--- src/rtl/min_select_if.sv ---
// Handshake bundle for min_select_pipe: packed N-channel sample stream in, selected extreme out.
interface min_select_if #(
   parameter int W = 13,
   parameter int N = 3
);
   logic [N*W-1:0] in_data;
   logic           in_mode;
   logic           in_valid;
   logic           in_ready;
   logic [W-1:0]   out_data;
   logic [2:0]     out_idx;
   logic           out_mode;
   logic           out_valid;
   logic           out_ready;

   modport master (
      output in_data, in_mode, in_valid, out_ready,
      input  in_ready, out_data, out_idx, out_mode, out_valid
   );

   modport slave (
      input  in_data, in_mode, in_valid, out_ready,
      output in_ready, out_data, out_idx, out_mode, out_valid
   );
endinterface

--- src/rtl/min_select_pipe.sv ---
// Pipelined min/max selector over N channels: balanced comparator tree, one register per level.
// Define MIN_SELECT_SIGNED_EN to compare samples as two's-complement instead of unsigned.
module min_select_pipe #(
   parameter int W = 13,
   parameter int N = 3
) (
   input  logic         clk,
   input  logic         rst_n,
   min_select_if.slave  s
);
   localparam int LAT = $clog2(N);

   logic stall;
   logic adv;

   // NOTE: in_ready is combinational from the output stage so an out_ready rise frees the pipe in the same cycle.
   assign stall      = s.out_valid & ~s.out_ready;
   assign adv        = ~stall;
   assign s.in_ready = adv;

   // True when candidate b must replace incumbent a; strict compare keeps the lower index on ties.
   function automatic logic take_b(input logic [W-1:0] a, input logic [W-1:0] b, input logic sel_max);
`ifdef MIN_SELECT_SIGNED_EN
      take_b = sel_max ? ($signed(b) > $signed(a)) : ($signed(b) < $signed(a));
`else
      take_b = sel_max ? (b > a) : (b < a);
`endif
   endfunction

   for (genvar l = 0; l <= LAT; l++) begin : lvl
      localparam int C = (N + (1 << l) - 1) >> l;

      logic [W-1:0] val [C];
      logic [2:0]   idx [C];
      logic         mode;
      logic         valid;

      if (l == 0) begin : g_src
         for (genvar e = 0; e < C; e++) begin : g_e
            assign val[e] = s.in_data[e*W +: W];
            assign idx[e] = 3'(e);
         end
         assign mode  = s.in_mode;
         assign valid = s.in_valid;
      end else begin : g_stage
         localparam int P = (N + (1 << (l - 1)) - 1) >> (l - 1);

         logic [W-1:0] nxt_val [C];
         logic [2:0]   nxt_idx [C];

         for (genvar e = 0; e < C; e++) begin : g_e
            if (2*e + 1 < P) begin : g_cmp
               logic pick;
               assign pick       = take_b(lvl[l-1].val[2*e], lvl[l-1].val[2*e+1], lvl[l-1].mode);
               assign nxt_val[e] = pick ? lvl[l-1].val[2*e+1] : lvl[l-1].val[2*e];
               assign nxt_idx[e] = pick ? lvl[l-1].idx[2*e+1] : lvl[l-1].idx[2*e];
            end else begin : g_pass
               assign nxt_val[e] = lvl[l-1].val[2*e];
               assign nxt_idx[e] = lvl[l-1].idx[2*e];
            end
         end

         // NOTE: data registers are reset along with the valids so outputs read 0 during and after reset.
         always_ff @(posedge clk or negedge rst_n) begin
            if (!rst_n) begin
               valid <= 1'b0;
               mode  <= 1'b0;
               for (int k = 0; k < C; k++) begin
                  val[k] <= '0;
                  idx[k] <= '0;
               end
            end else if (adv) begin
               valid <= lvl[l-1].valid;
               mode  <= lvl[l-1].mode;
               for (int k = 0; k < C; k++) begin
                  val[k] <= nxt_val[k];
                  idx[k] <= nxt_idx[k];
               end
            end
         end
      end
   end

   assign s.out_data  = lvl[LAT].val[0];
   assign s.out_idx   = lvl[LAT].idx[0];
   assign s.out_mode  = lvl[LAT].mode;
   assign s.out_valid = lvl[LAT].valid;
endmodule

--- src/flat_wrapper.sv ---
// flat-port wrapper written by rule: the top's interface ports become plain ports
module min_select_pipe_flat 
#(
   parameter int W = 13,
   parameter int N = 3
)
  (clk, rst_n, s_in_data, s_in_mode, s_in_valid, s_out_ready, s_in_ready, s_out_data, s_out_idx, s_out_mode, s_out_valid);
  min_select_if #(.W(W), .N(N)) s_i ();
  input  logic clk;
  input  logic rst_n;
  input wire logic [$bits(s_i.in_data)-1:0] s_in_data;
  input wire logic [$bits(s_i.in_mode)-1:0] s_in_mode;
  input wire logic [$bits(s_i.in_valid)-1:0] s_in_valid;
  input wire logic [$bits(s_i.out_ready)-1:0] s_out_ready;
  output wire logic [$bits(s_i.in_ready)-1:0] s_in_ready;
  output wire logic [$bits(s_i.out_data)-1:0] s_out_data;
  output wire logic [$bits(s_i.out_idx)-1:0] s_out_idx;
  output wire logic [$bits(s_i.out_mode)-1:0] s_out_mode;
  output wire logic [$bits(s_i.out_valid)-1:0] s_out_valid;
  assign s_i.in_data = s_in_data;
  assign s_i.in_mode = s_in_mode;
  assign s_i.in_valid = s_in_valid;
  assign s_i.out_ready = s_out_ready;
  assign s_in_ready = s_i.in_ready;
  assign s_out_data = s_i.out_data;
  assign s_out_idx = s_i.out_idx;
  assign s_out_mode = s_i.out_mode;
  assign s_out_valid = s_i.out_valid;
  min_select_pipe #(.W(W), .N(N)) u_core (.clk(clk), .rst_n(rst_n), .s(s_i));
endmodule
--- config.mk ---
export PLATFORM = ihp-sg13g2
export DESIGN_NAME = min_select_pipe_flat
export DESIGN_NICKNAME = d
export VERILOG_FILES = /design/src/rtl/min_select_if.sv /design/src/rtl/min_select_pipe.sv /design/src/flat_wrapper.sv
export SDC_FILE = /design/constraint.sdc
export NUM_CORES = 1
export LEC_CHECK = 0
export ABC_AREA = 1
export BUFFER_PORTS_ARGS = -buffer_cell sg13g2_buf_2
export CORE_MARGIN = 20
export CORE_UTILIZATION = 50
export DETAILED_ROUTE_END_ITERATION = 7
export PLACE_DENSITY_LB_ADDON = 0.05
export SYNTH_ARGS = -nofsm -noshare
export SYNTH_HDL_FRONTEND = slang
export SYNTH_SLANG_ARGS = --single-unit
--- constraint.sdc ---
create_clock -name clk -period 1.95 [get_ports clk]
set_input_delay 0.2925 -clock clk [delete_from_list [all_inputs] [get_ports clk]]
set_output_delay 0.2925 -clock clk [all_outputs]
set_load 0.03 [all_outputs]
==> results.json, run 1 <==
{
  "max_slew_margin_pct": 89.8,
  "postCtsHoldBufs": 0,
  "min_period_ns": 1.64,
  "vias_per_cell": 5.40,
  "yosys-top-cells-count": "nand2_1 (111), nand3_1 (57), inv_1 (48)",
  "crit_chain": "inv_4 > nand2_1 > nand2_1 > nand2_1 > nand2_1 > nand2_1 > nand2_1 > nand2_1 > nand2_1 > nand2_1 > nand2_1 > nand2_1 > nand2_1 > nand2_1 > nand2_1 > nand2_2 > nand3_1 > buf_1 > buf_1 > nand3_1 > nand3_1 > nand2_1",
  "synthXorXnorAreaFrac_pct": 0.562,
  "cts_setup_buffers": 0,
  "path_class": "register to register",
  "tns_ns": 0,
  "worst_pin_slew_ns": 0.255,
  "crit_top_cell": "nand2_1",
  "slowest_stage": "dfrbpq_1",
  "die-height_um": 142,
  "drcViolationCount": 0,
  "irDropWorstVdd_v": 0.00788,
  "syn_area_per_cell_sq_um": 13.0,
  "hp-class": "primary input to register",
  "critPathRequiredTime_ns": 2.07,
  "max_clock_freq_mhz": 609,
  "yosysTopAreaCellShare_pct": 44.6,
  "yosysTopAreaCell": "dfrbpq_1",
  "drive_gt1_share_pct": 22.2,
  "finalMaxSlewViolations": 0,
  "worstSetupStartpointType": "register",
  "drt-initial-drc-count": 111,
  "initial_core_util_pct": 51.9,
  "totalWireLength_um": 9440,
  "setup_violations": 0,
  "htreeDepth": 3,
  "worstSetupEndpointType": "register",
  "clock_latency_ns": 0.23,
  "wl_metal2_um": 5140,
  "synth_compound_area_share_pct": 5.90,
  "synth.area.mux_share_pct": 0.703,
  "fin_util_pct": 59.5,
  "wl_metal3_um": 4150,
  "r2r_slack_ns": 0.31,
  "antenna_found_initial": 0,
  "syn_area_sq_um": 5160,
  "detail-route-antenna-nets": 0,
  "grt_overflow": 0,
  "crit_fanout": 5,
  "place.gp.congestion": 0.531,
  "cts_tree": "built",
  "post_drt_wl_per_cell_um": 19.6,
  "syn_nets": 440,
  "wl_metal4_um": 162,
  "cts.clk_slew.worst_paths_ns": 0.05,
  "synth-simple-area-share_pct": 38.4,
  "clock_path_buffers": 2,
  "finClkSkew_ns": 0.00565,
  "rows": 26,
  "area_delta_synth_final_pct": 14.8,
  "cts.sinks": 47,
  "portBuffers": 61,
  "yosys_warnings": 1,
  "cts_buffers": 9,
  "coreArea_sq_um": 9950,
  "crit_path_max_incr_delay_ns": 0.20,
  "cp.arrival_ns": 1.76,
  "placed_area_sq_um": 5790,
  "grt_pass1_wl_um": 15400,
  "cap_violations": 0,
  "first_pass_iters": 4,
  "synth-seq-cells": 47,
  "synth.distinct_cells": 23,
  "period_share_pct": 84.2,
  "p_per_area_nw_per_um2": 453,
  "hold_viol": 0,
  "first_global_vias": 2720,
  "power_w": 0.00268,
  "num_tap_cells": 0,
  "root_buffer": "buf_4",
  "dieArea_sq_um": 20100,
  "status": "complete, no violations",
  "fin_area_sq_um": 5930,
  "synth_cells": 396,
  "grt_max_degree": 9,
  "io_pins": 63,
  "die_w_um": 142,
  "ys_top_cells_by_area": "dfrbpq_1 (45%), nand2_1 (16%), nand3_1 (10%), nand2_2 (5.3%), inv_1 (5.1%)",
  "synth_comb_area_leader": "simple AND/OR/NAND/NOR gates",
  "final_nets": 528,
  "drv_fanout": 0,
  "dp_hpwl_um": 7920,
  "n_antenna_cell": 0,
  "grt_use_total_pct": 6.69,
  "rsz0062_at_grt": "false",
  "p_leak_nw": 277,
  "cts_resized": 0,
  "synth-main-ff-cell": "dfrbpq_1",
  "synth-seq-area-share_pct": 44.6,
  "yosysMostFrequentCell": "nand2_1",
  "vias": 2609
}
## sequential cells by signal, indices dropped and copies added (netlist names)
register            flops
u_core.lvl.idx          2
u_core.lvl.mode         1
u_core.lvl.val         26
u_core.lvl.valid        1
u_core.s.out_data      13
u_core.s.out_idx        2
u_core.s.out_mode       1
u_core.s.out_valid      1
## power breakdown
| group | total [W] | switching, W | internal [W] |
|---|---|---|---|
| clock network | 0.000368 | 0.000196 | 0.000171 |
| logic | 0.000706 | 0.000445 | 0.000261 |
| registers | 0.00161 | 0.0000718 | 0.00154 |
## placed cells by master (no fill, tap or decap), types with 2 or more instances in the layout
| master | instances |
|---|---|
| nand2_2 | 25 |
| buf_1 | 31 |
| dfrbpq_1 | 47 |
| nand3_1 | 57 |
| mux2_1 | 2 |
| o21ai_1 | 7 |
| inv_2 | 7 |
| buf_4 | 9 |
| nor2b_1 | 3 |
| buf_2 | 64 |
| nand4_1 | 5 |
| xnor2_1 | 2 |
| a21oi_1 | 17 |
| nand2_1 | 111 |
| nand2b_1 | 5 |
| inv_1 | 49 |
| a22oi_1 | 8 |
| nor2_1 | 24 |
| nor3_1 | 6 |
## layout make-up
class | instances | area, sq um
Sequential cell | 47 | 2300
Inverter | 56 | 323
Tie cell | 1 | 7.26
Fill cell | 580 | 4030
Clock buffer | 9 | 131
Timing Repair Buffer | 95 | 806
Multi-Input combinational cell | 274 | 2350
Clock inverter | 1 | 5.44
## worst max-delay path: cells and delay by family (launching register included)
family | cells | cell delay (ns)
and+or+nand+nor | 19 | 1.02
DFF | 1 | 0.20
buffers and inverters | 3 | 0.32
## routing by layer
layer / share of wire [%] / vias to the layer above / track usage, %
Metal4: 1.7 / 0 / 0
Metal2: 54 / 1111 / 17.1
Metal1: - / 1460 / -
Metal3: 44 / 38 / 10.4
Metal5: 0 / - / 0
## final timing paths
kind,startpoint,endpoint,cells after the start
setup / recovery,u_core.lvl[1].val[0]$_DFFE_PN0N_,u_core.s.out_data[2]$_DFFE_PN0N_,22
hold / removal,s_in_data[36],u_core.lvl[1].val[10]$_DFFE_PN0N_,3
setup reg to reg,u_core.lvl[1].val[0]$_DFFE_PN0N_,u_core.s.out_data[2]$_DFFE_PN0N_,22
hold reg to reg,u_core.lvl[1].valid$_DFFE_PN0N_,u_core.s.out_valid$_DFFE_PN0N_,2
max in group asynchronous,rst_n,u_core.s.out_mode$_DFFE_PN0N_,3
min in group asynchronous,rst_n,u_core.s.out_data[9]$_DFFE_PN0N_,1
## cell families after synthesis
kind of cell,count (synthesis)
AND/OR/NAND/NOR,238
buffers and inverters,74
flip-flops,47
AO/OA/AOI/OAI,32
XOR/XNOR,2
multiplexers,2
other,1
## metrics by stage
| stage | std cells | hold WS, ns | setup slack [ns] |
|---|---|---|---|
| global route | 483 | 0.218 | 0.0778 |
| detailed placement | 473 | 0.276 | 0.152 |
| global placement | 473 | 0.270 | 0.175 |
| finish | 483 | 0.238 | 0.308 |
| CTS | 483 | 0.232 | 0.298 |
| floorplan | 396 | 0.263 | 0.479 |
Power figures use the tool's default switching activity.
==> run 2: changes to the inputs <==
- clock period: 1.95 -> 1.48 ns (I/O delays scaled with it)
==> run 2 against run 1 <==
Against the previous run: the run now ends with negative setup slack unresolved; total power rose by 38%; clock skew is 0.0019 ns higher; design area is 8.3% higher; register-to-register slack got worse by 0.35 ns; sequential power increased by 32%.
==> results.json, run 2 (synthesized netlist as in run 1, its figures left out) <==
{
  "status": "finished, violations left",
  "violations": "negative setup slack",
  "crit_chain": "inv_2 > nand2_2 > nand2_2 > buf_1 > buf_1 > buf_1 > nor3_2 > nand4_1 > o21ai_1 > nand3_1 > nand2_2 > buf_8 > nand3_1 > o21ai_1",
  "totalWireLength_um": 9940,
  "num_tap_cells": 0,
  "cp.buffers_inverters": 5,
  "setup_violations": 14,
  "worstSetupStartpointType": "register",
  "critPathRequiredTime_ns": 1.58,
  "irDropWorstVdd_v": 0.00547,
  "wl_metal3_um": 4290,
  "crit_start": "u_core.lvl[1].val[1]$_DFFE_PN0N_",
  "p_leak_nw": 253,
  "largest_register_ffs": 26,
  "antenna_found_initial": 0,
  "die_w_um": 142,
  "drt-initial-drc-count": 122,
  "n_antenna_cell": 0,
  "initial_core_util_pct": 51.9,
  "cp.arrival_ns": 1.62,
  "rows": 26,
  "grt_max_degree": 9,
  "cap_violations": 0,
  "post_drt_wl_per_cell_um": 19.0,
  "wl_metal2_um": 5350,
  "use_metal2_pct": 17.2,
  "slowest_stage": "dfrbpq_2",
  "cts.sinks": 47,
  "max_slew_margin_pct": 91.3,
  "clock_path_buffers": 2,
  "clock_latency_ns": 0.23,
  "dieArea_sq_um": 20100,
  "drcViolationCount": 0,
  "finClkSkew_ns": 0.00751,
  "vias_per_cell": 5.23,
  "cts_tree": "built",
  "hold_path_startpoint": "s_in_data[35]",
  "dp_hpwl_um": 8180,
  "grt_pass1_wl_um": 15900,
  "crit_fanout": 7,
  "final_nets": 568,
  "portBuffers": 61,
  "p_per_area_nw_per_um2": 578,
  "grt_overflow": 0,
  "fin_util_pct": 64.5,
  "rsz0062_at_grt": "true",
  "worstSetupEndpointType": "register",
  "most-common-layout-cells": "nand2_1 (87), buf_2 (70), buf_1 (60)",
  "grt_use_total_pct": 7.00,
  "max_clock_freq_mhz": 657,
  "htreeDepth": 3,
  "tns_ns": -0.379,
  "io_pins": 63,
  "grt-busiest-layer": "Metal2",
  "hp-class": "primary input to register",
  "first_global_vias": 2880,
  "cts.clk_slew.worst_paths_ns": 0.05,
  "r2r_start": "u_core.lvl[1].val[1]$_DFFE_PN0N_",
  "final_common_cell": "nand2_1",
  "place.gp.congestion": 0.537,
  "use_metal4_pct": 0.237,
  "vias": 2735,
  "hold_slack_ns": 0.166,
  "period_share_pct": 103,
  "wl_metal4_um": 299,
  "largest_register": "u_core.lvl.val",
  "path_class": "register to register",
  "power_w": 0.00371,
  "coreArea_sq_um": 9950,
  "min_period_ns": 1.52,
  "finalMaxSlewViolations": 0,
  "root_buffer": "buf_4",
  "cpLargestDelayFamily": "simple AND/OR/NAND/NOR gates",
  "cts_buffers": 9,
  "first_pass_iters": 4,
  "metal3_usage_pct": 11.3,
  "die-height_um": 142,
  "area_delta_synth_final_pct": 24.4,
  "crit_path_max_incr_delay_ns": 0.20,
  "detail-route-antenna-nets": 0,
  "hold_viol": 0,
  "worst_pin_slew_ns": 0.219,
  "fin_ws_ns": -0.0430,
  "drive_gt1_share_pct": 28.9,
  "drv_fanout": 0
}
run 2: stage by stage:
step	instance area (sq um)	instances	setup WS, ns
global route	6420	523	-0.139
floorplan	5160	396	0.0798
global placement	6110	507	-0.0622
finish	6420	523	-0.0430
CTS	6350	523	-0.0282
detailed placement	6110	507	-0.0891
run 2: power breakdown:
group | total [W] | internal, W | switching [W]
clock network | 0.000487 | 0.000225 | 0.000262
logic | 0.00110 | 0.000450 | 0.000648
registers | 0.00212 | 0.00203 | 0.0000922
total | 0.00371 | 0.00271 | 0.00100
run 2: final timing paths:
kind,end,slack [ns],cells past startpoint
worst min register to register,u_core.s.out_idx[1]$_DFFE_PN0N_,0.29,2
max in group asynchronous,u_core.s.out_data[3]$_DFFE_PN0N_,0.82,3
worst min-delay path,u_core.lvl[1].val[9]$_DFFE_PN0N_,0.17,3
worst max register to register,u_core.s.out_idx[0]$_DFFE_PN0N_,-0.04,14
worst max-delay path,u_core.s.out_idx[0]$_DFFE_PN0N_,-0.04,14
min in group asynchronous,u_core.lvl[1].val[10]$_DFFE_PN0N_,0.24,1
run 2: worst register-to-register path, stage delays in order (launching register included):
cell	delay [ns]
dfrbpq_2	0.20
inv_2	0.04
nand2_2	0.03
nand2_2	0.05
buf_1	0.07
buf_1	0.06
buf_1	0.08
nor3_2	0.10
nand4_1	0.14
o21ai_1	0.12
nand3_1	0.17
nand2_2	0.11
buf_8	0.11
nand3_1	0.07
o21ai_1	0.05
run 2: routing by layer:
layer	vias up	share of wire, %
Metal1	1543	-
Metal2	1158	54
Metal3	34	43
Metal4	0	3.0
Metal5	-	0
run 2: what timing repair did:
action	in CTS	in global routing
pin swaps	9	10
hold buffers	0	0
setup endpoints to repair	14	19
cloned	0	0
resized for setup	19	20
setup buffers	6	0
run 2: layout make-up:
| type | instances | area, sq um |
|---|---|---|
| clock buffer | 9 | 131 |
| sequential | 47 | 2310 |
| timing repair buffer | 135 | 1190 |
| fill | 551 | 3530 |
| clock inverter | 1 | 5.44 |
| inverter | 56 | 327 |
| multi-input combinational | 274 | 2450 |
| tie | 1 | 7.26 |
==> run 3: changes to the inputs <==
- CORE_UTILIZATION: 50 -> 51
- CTS_CLUSTER_DIAMETER: unset -> 80
==> run 3 against run 2 <==
Against the previous run: the flow now finishes without violations; sequential power barely moved; cell count fell by 1.1%; flip-flop and latch count did not move; critical path type unchanged; critical endpoint is now u_core.s.out_data[11]$_DFFE_PN0N_; largest cell class unchanged.
==> results.json, run 3 (synthesized netlist as in run 1, its figures left out) <==
{
  "status": "complete, no violations",
  "critPathRequiredTime_ns": 1.60,
  "hold_depth": 3,
  "n_antenna_cell": 0,
  "hold_path_startpoint": "s_in_data[28]",
  "antenna_found_initial": 0,
  "drive_gt1_share_pct": 25.3,
  "cpLargestDelayFamily": "simple AND/OR/NAND/NOR gates",
  "hp-class": "primary input to register",
  "drt-initial-drc-count": 118,
  "die_w_um": 141,
  "finClkSkew_ns": 0.00643,
  "coreArea_sq_um": 9480,
  "rsz0062_at_grt": "true",
  "final_nets": 562,
  "crit_fanout": 8,
  "dieArea_sq_um": 19800,
  "grt_max_degree": 9,
  "vias": 2763,
  "combPwrFrac_pct": 28.6,
  "cts.clk_slew.worst_paths_ns": 0.04,
  "cp.buffers_inverters": 2,
  "crit_top_cell": "nand2_1",
  "num_tap_cells": 0,
  "cts_tree": "built",
  "area_delta_synth_final_pct": 22.0,
  "vias_per_cell": 5.34,
  "p_per_area_nw_per_um2": 581,
  "portBuffers": 61,
  "hold_viol": 0,
  "root_buffer": "buf_4",
  "setup_violations": 0,
  "irDropWorstVdd_v": 0.0161,
  "stdcell_count": 517,
  "dp_hpwl_um": 8180,
  "largest_register": "u_core.lvl.val",
  "io_pins": 63,
  "slowest_stage": "dfrbpq_2",
  "pre_cts_slack_ns": -0.117,
  "first_pass_iters": 4,
  "first_global_vias": 2838,
  "crit_cells": 23,
  "drv_fanout": 0,
  "hold_slack_ns": 0.163,
  "cts_buffers": 9,
  "cap_violations": 0,
  "hold_end": "u_core.lvl[1].val[2]$_DFFE_PN0N_",
  "finalMaxSlewViolations": 0,
  "crit_chain": "inv_2 > nand2_2 > nand2_2 > nand2_2 > nand2_2 > nand2_1 > nand2_1 > nand2_1 > nand2_1 > nand2_1 > nand2_1 > nand2_1 > nand2_1 > nand2_1 > nand2_2 > nand2_2 > nand2_1 > nand2_2 > nand2_2 > buf_8 > nand2_1 > nand3_1 > nand2_1",
  "power_switching_w": 0.000982,
  "r2r_slack_ns": 0.007,
  "totalWireLength_um": 9940,
  "r2r-end": "u_core.s.out_data[11]$_DFFE_PN0N_",
  "post_drt_wl_per_cell_um": 19.2,
  "die-height_um": 141,
  "clock_path_buffers": 2,
  "use_metal4_pct": 0.0477,
  "drcViolationCount": 0,
  "place.gp.congestion": 0.533,
  "max_slew_margin_pct": 91.1,
  "clock_latency_ns": 0.24,
  "detail-route-antenna-nets": 0,
  "period_share_pct": 99.5,
  "fill_cells": 517,
  "worst_pin_slew_ns": 0.224,
  "r2r_start": "u_core.lvl[1].val[1]$_DFFE_PN0N_",
  "max_clock_freq_mhz": 679,
  "switching_share_pct": 26.8,
  "grt_use_total_pct": 7.07,
  "grt_overflow": 0,
  "grt-busiest-layer": "Metal2",
  "worstSetupEndpointType": "register",
  "path_class": "register to register",
  "p_seq_share_pct": 58.0,
  "min_period_ns": 1.47,
  "largest_register_ffs": 26,
  "p_leak_nw": 229,
  "initial_core_util_pct": 54.4,
  "use_metal2_pct": 17.1,
  "crit_path_max_incr_delay_ns": 0.20,
  "cts.sinks": 47,
  "most-common-layout-cells": "nand2_1 (101), buf_2 (70), nand3_1 (57)",
  "metal3_usage_pct": 11.8,
  "rr_worst_depth": 23,
  "fin_ws_ns": 0.00706,
  "cp.arrival_ns": 1.59,
  "placedCellCount": 501,
  "clkPwrFrac_pct": 13.4,
  "fin_util_pct": 66.4,
  "p_int_w": 0.00268,
  "final_common_cell": "nand2_1",
  "rows": 25,
  "worstSetupStartpointType": "register",
  "grt_pass1_wl_um": 15800,
  "htreeDepth": 3
}
==> run 3: cell types whose count changed in the layout (fill, tap and decap cells not counted), sizes merged <==
| cell | change |
|---|---|
| buf | -6 |
==> run 3: routing by layer <==
layer   part of all wire, %  up-vias  wire, um
Metal4                  2.2        0       223
Metal5                    0        -         0
Metal2                   52     1194      5120
Metal3                   46       44      4590
Metal1                    -     1525         -
==> run 3: worst reg2reg max path, stage delays in order, from the launching register on <==
cell and delay, ns:
dfrbpq_2 0.20, inv_2 0.03, nand2_2 0.03, nand2_2 0.05
nand2_2 0.04, nand2_2 0.04, nand2_1 0.04, nand2_1 0.05
nand2_1 0.05, nand2_1 0.05, nand2_1 0.04, nand2_1 0.05
nand2_1 0.04, nand2_1 0.05, nand2_1 0.05, nand2_2 0.05
nand2_2 0.04, nand2_1 0.06, nand2_2 0.05, nand2_2 0.10
buf_8 0.12, nand2_1 0.04, nand3_1 0.08, nand2_1 0.04
==> run 3: metrics by stage <==
stage | instance area, sq um | power, W | setup TNS, ns
after detailed placement | 6050 | 0.00314 | -1.46
after global routing | 6300 | 0.00385 | -2.15
after CTS | 6210 | 0.00364 | 0
after floorplan | 5160 | 0.00278 | 0
after global placement | 6050 | 0.00312 | -0.481
final | 6300 | 0.00366 | 0
==> run 3: layout make-up <==
type	count	area [sq um]	share of cell area, %
clock buffers	9	131	2.07
clock inverters	1	5.44	0.0865
inverters	56	328	5.22
multi-input cells	274	2390	37.9
flip-flops and latches	47	2310	36.7
tie cells	1	7.26	0.115
repair buffers	129	1130	17.9
==> run 3: power groups by stage <==
stage	registers [W]	logic, W	clock network [W]
final	0.00212	0.00105	0.000490
after global routing	0.00214	0.00116	0.000541
after CTS	0.00212	0.00101	0.000501
after detailed placement	0.00214	0.00100	0
after global placement	0.00213	0.000987	0
after floorplan	0.00226	0.000518	0
==> run 3: worst max-delay path by stage <==
stage | startpoint | to
floorplan | s_in_data[14] | u_core.lvl[1].val[16]$_DFFE_PN0N_
global placement | s_in_data[14] | u_core.lvl[1].val[19]$_DFFE_PN0N_
detailed placement | s_in_data[23] | u_core.lvl[1].val[19]$_DFFE_PN0N_
CTS | u_core.lvl[1].val[1]$_DFFE_PN0N_ | u_core.s.out_data[9]$_DFFE_PN0N_
global route | u_core.lvl[1].val[15]$_DFFE_PN0N_ | u_core.s.out_data[9]$_DFFE_PN0N_
finish | u_core.lvl[1].val[1]$_DFFE_PN0N_ | u_core.s.out_data[11]$_DFFE_PN0N_
==> run 3: what timing repair did <==
item	in CTS	in global routing
resized for setup	5	12
setup buffers	1	5
pin swaps	0	7
setup endpoints to repair	14	15
hold buffers	0	0
gates cloned	0	0
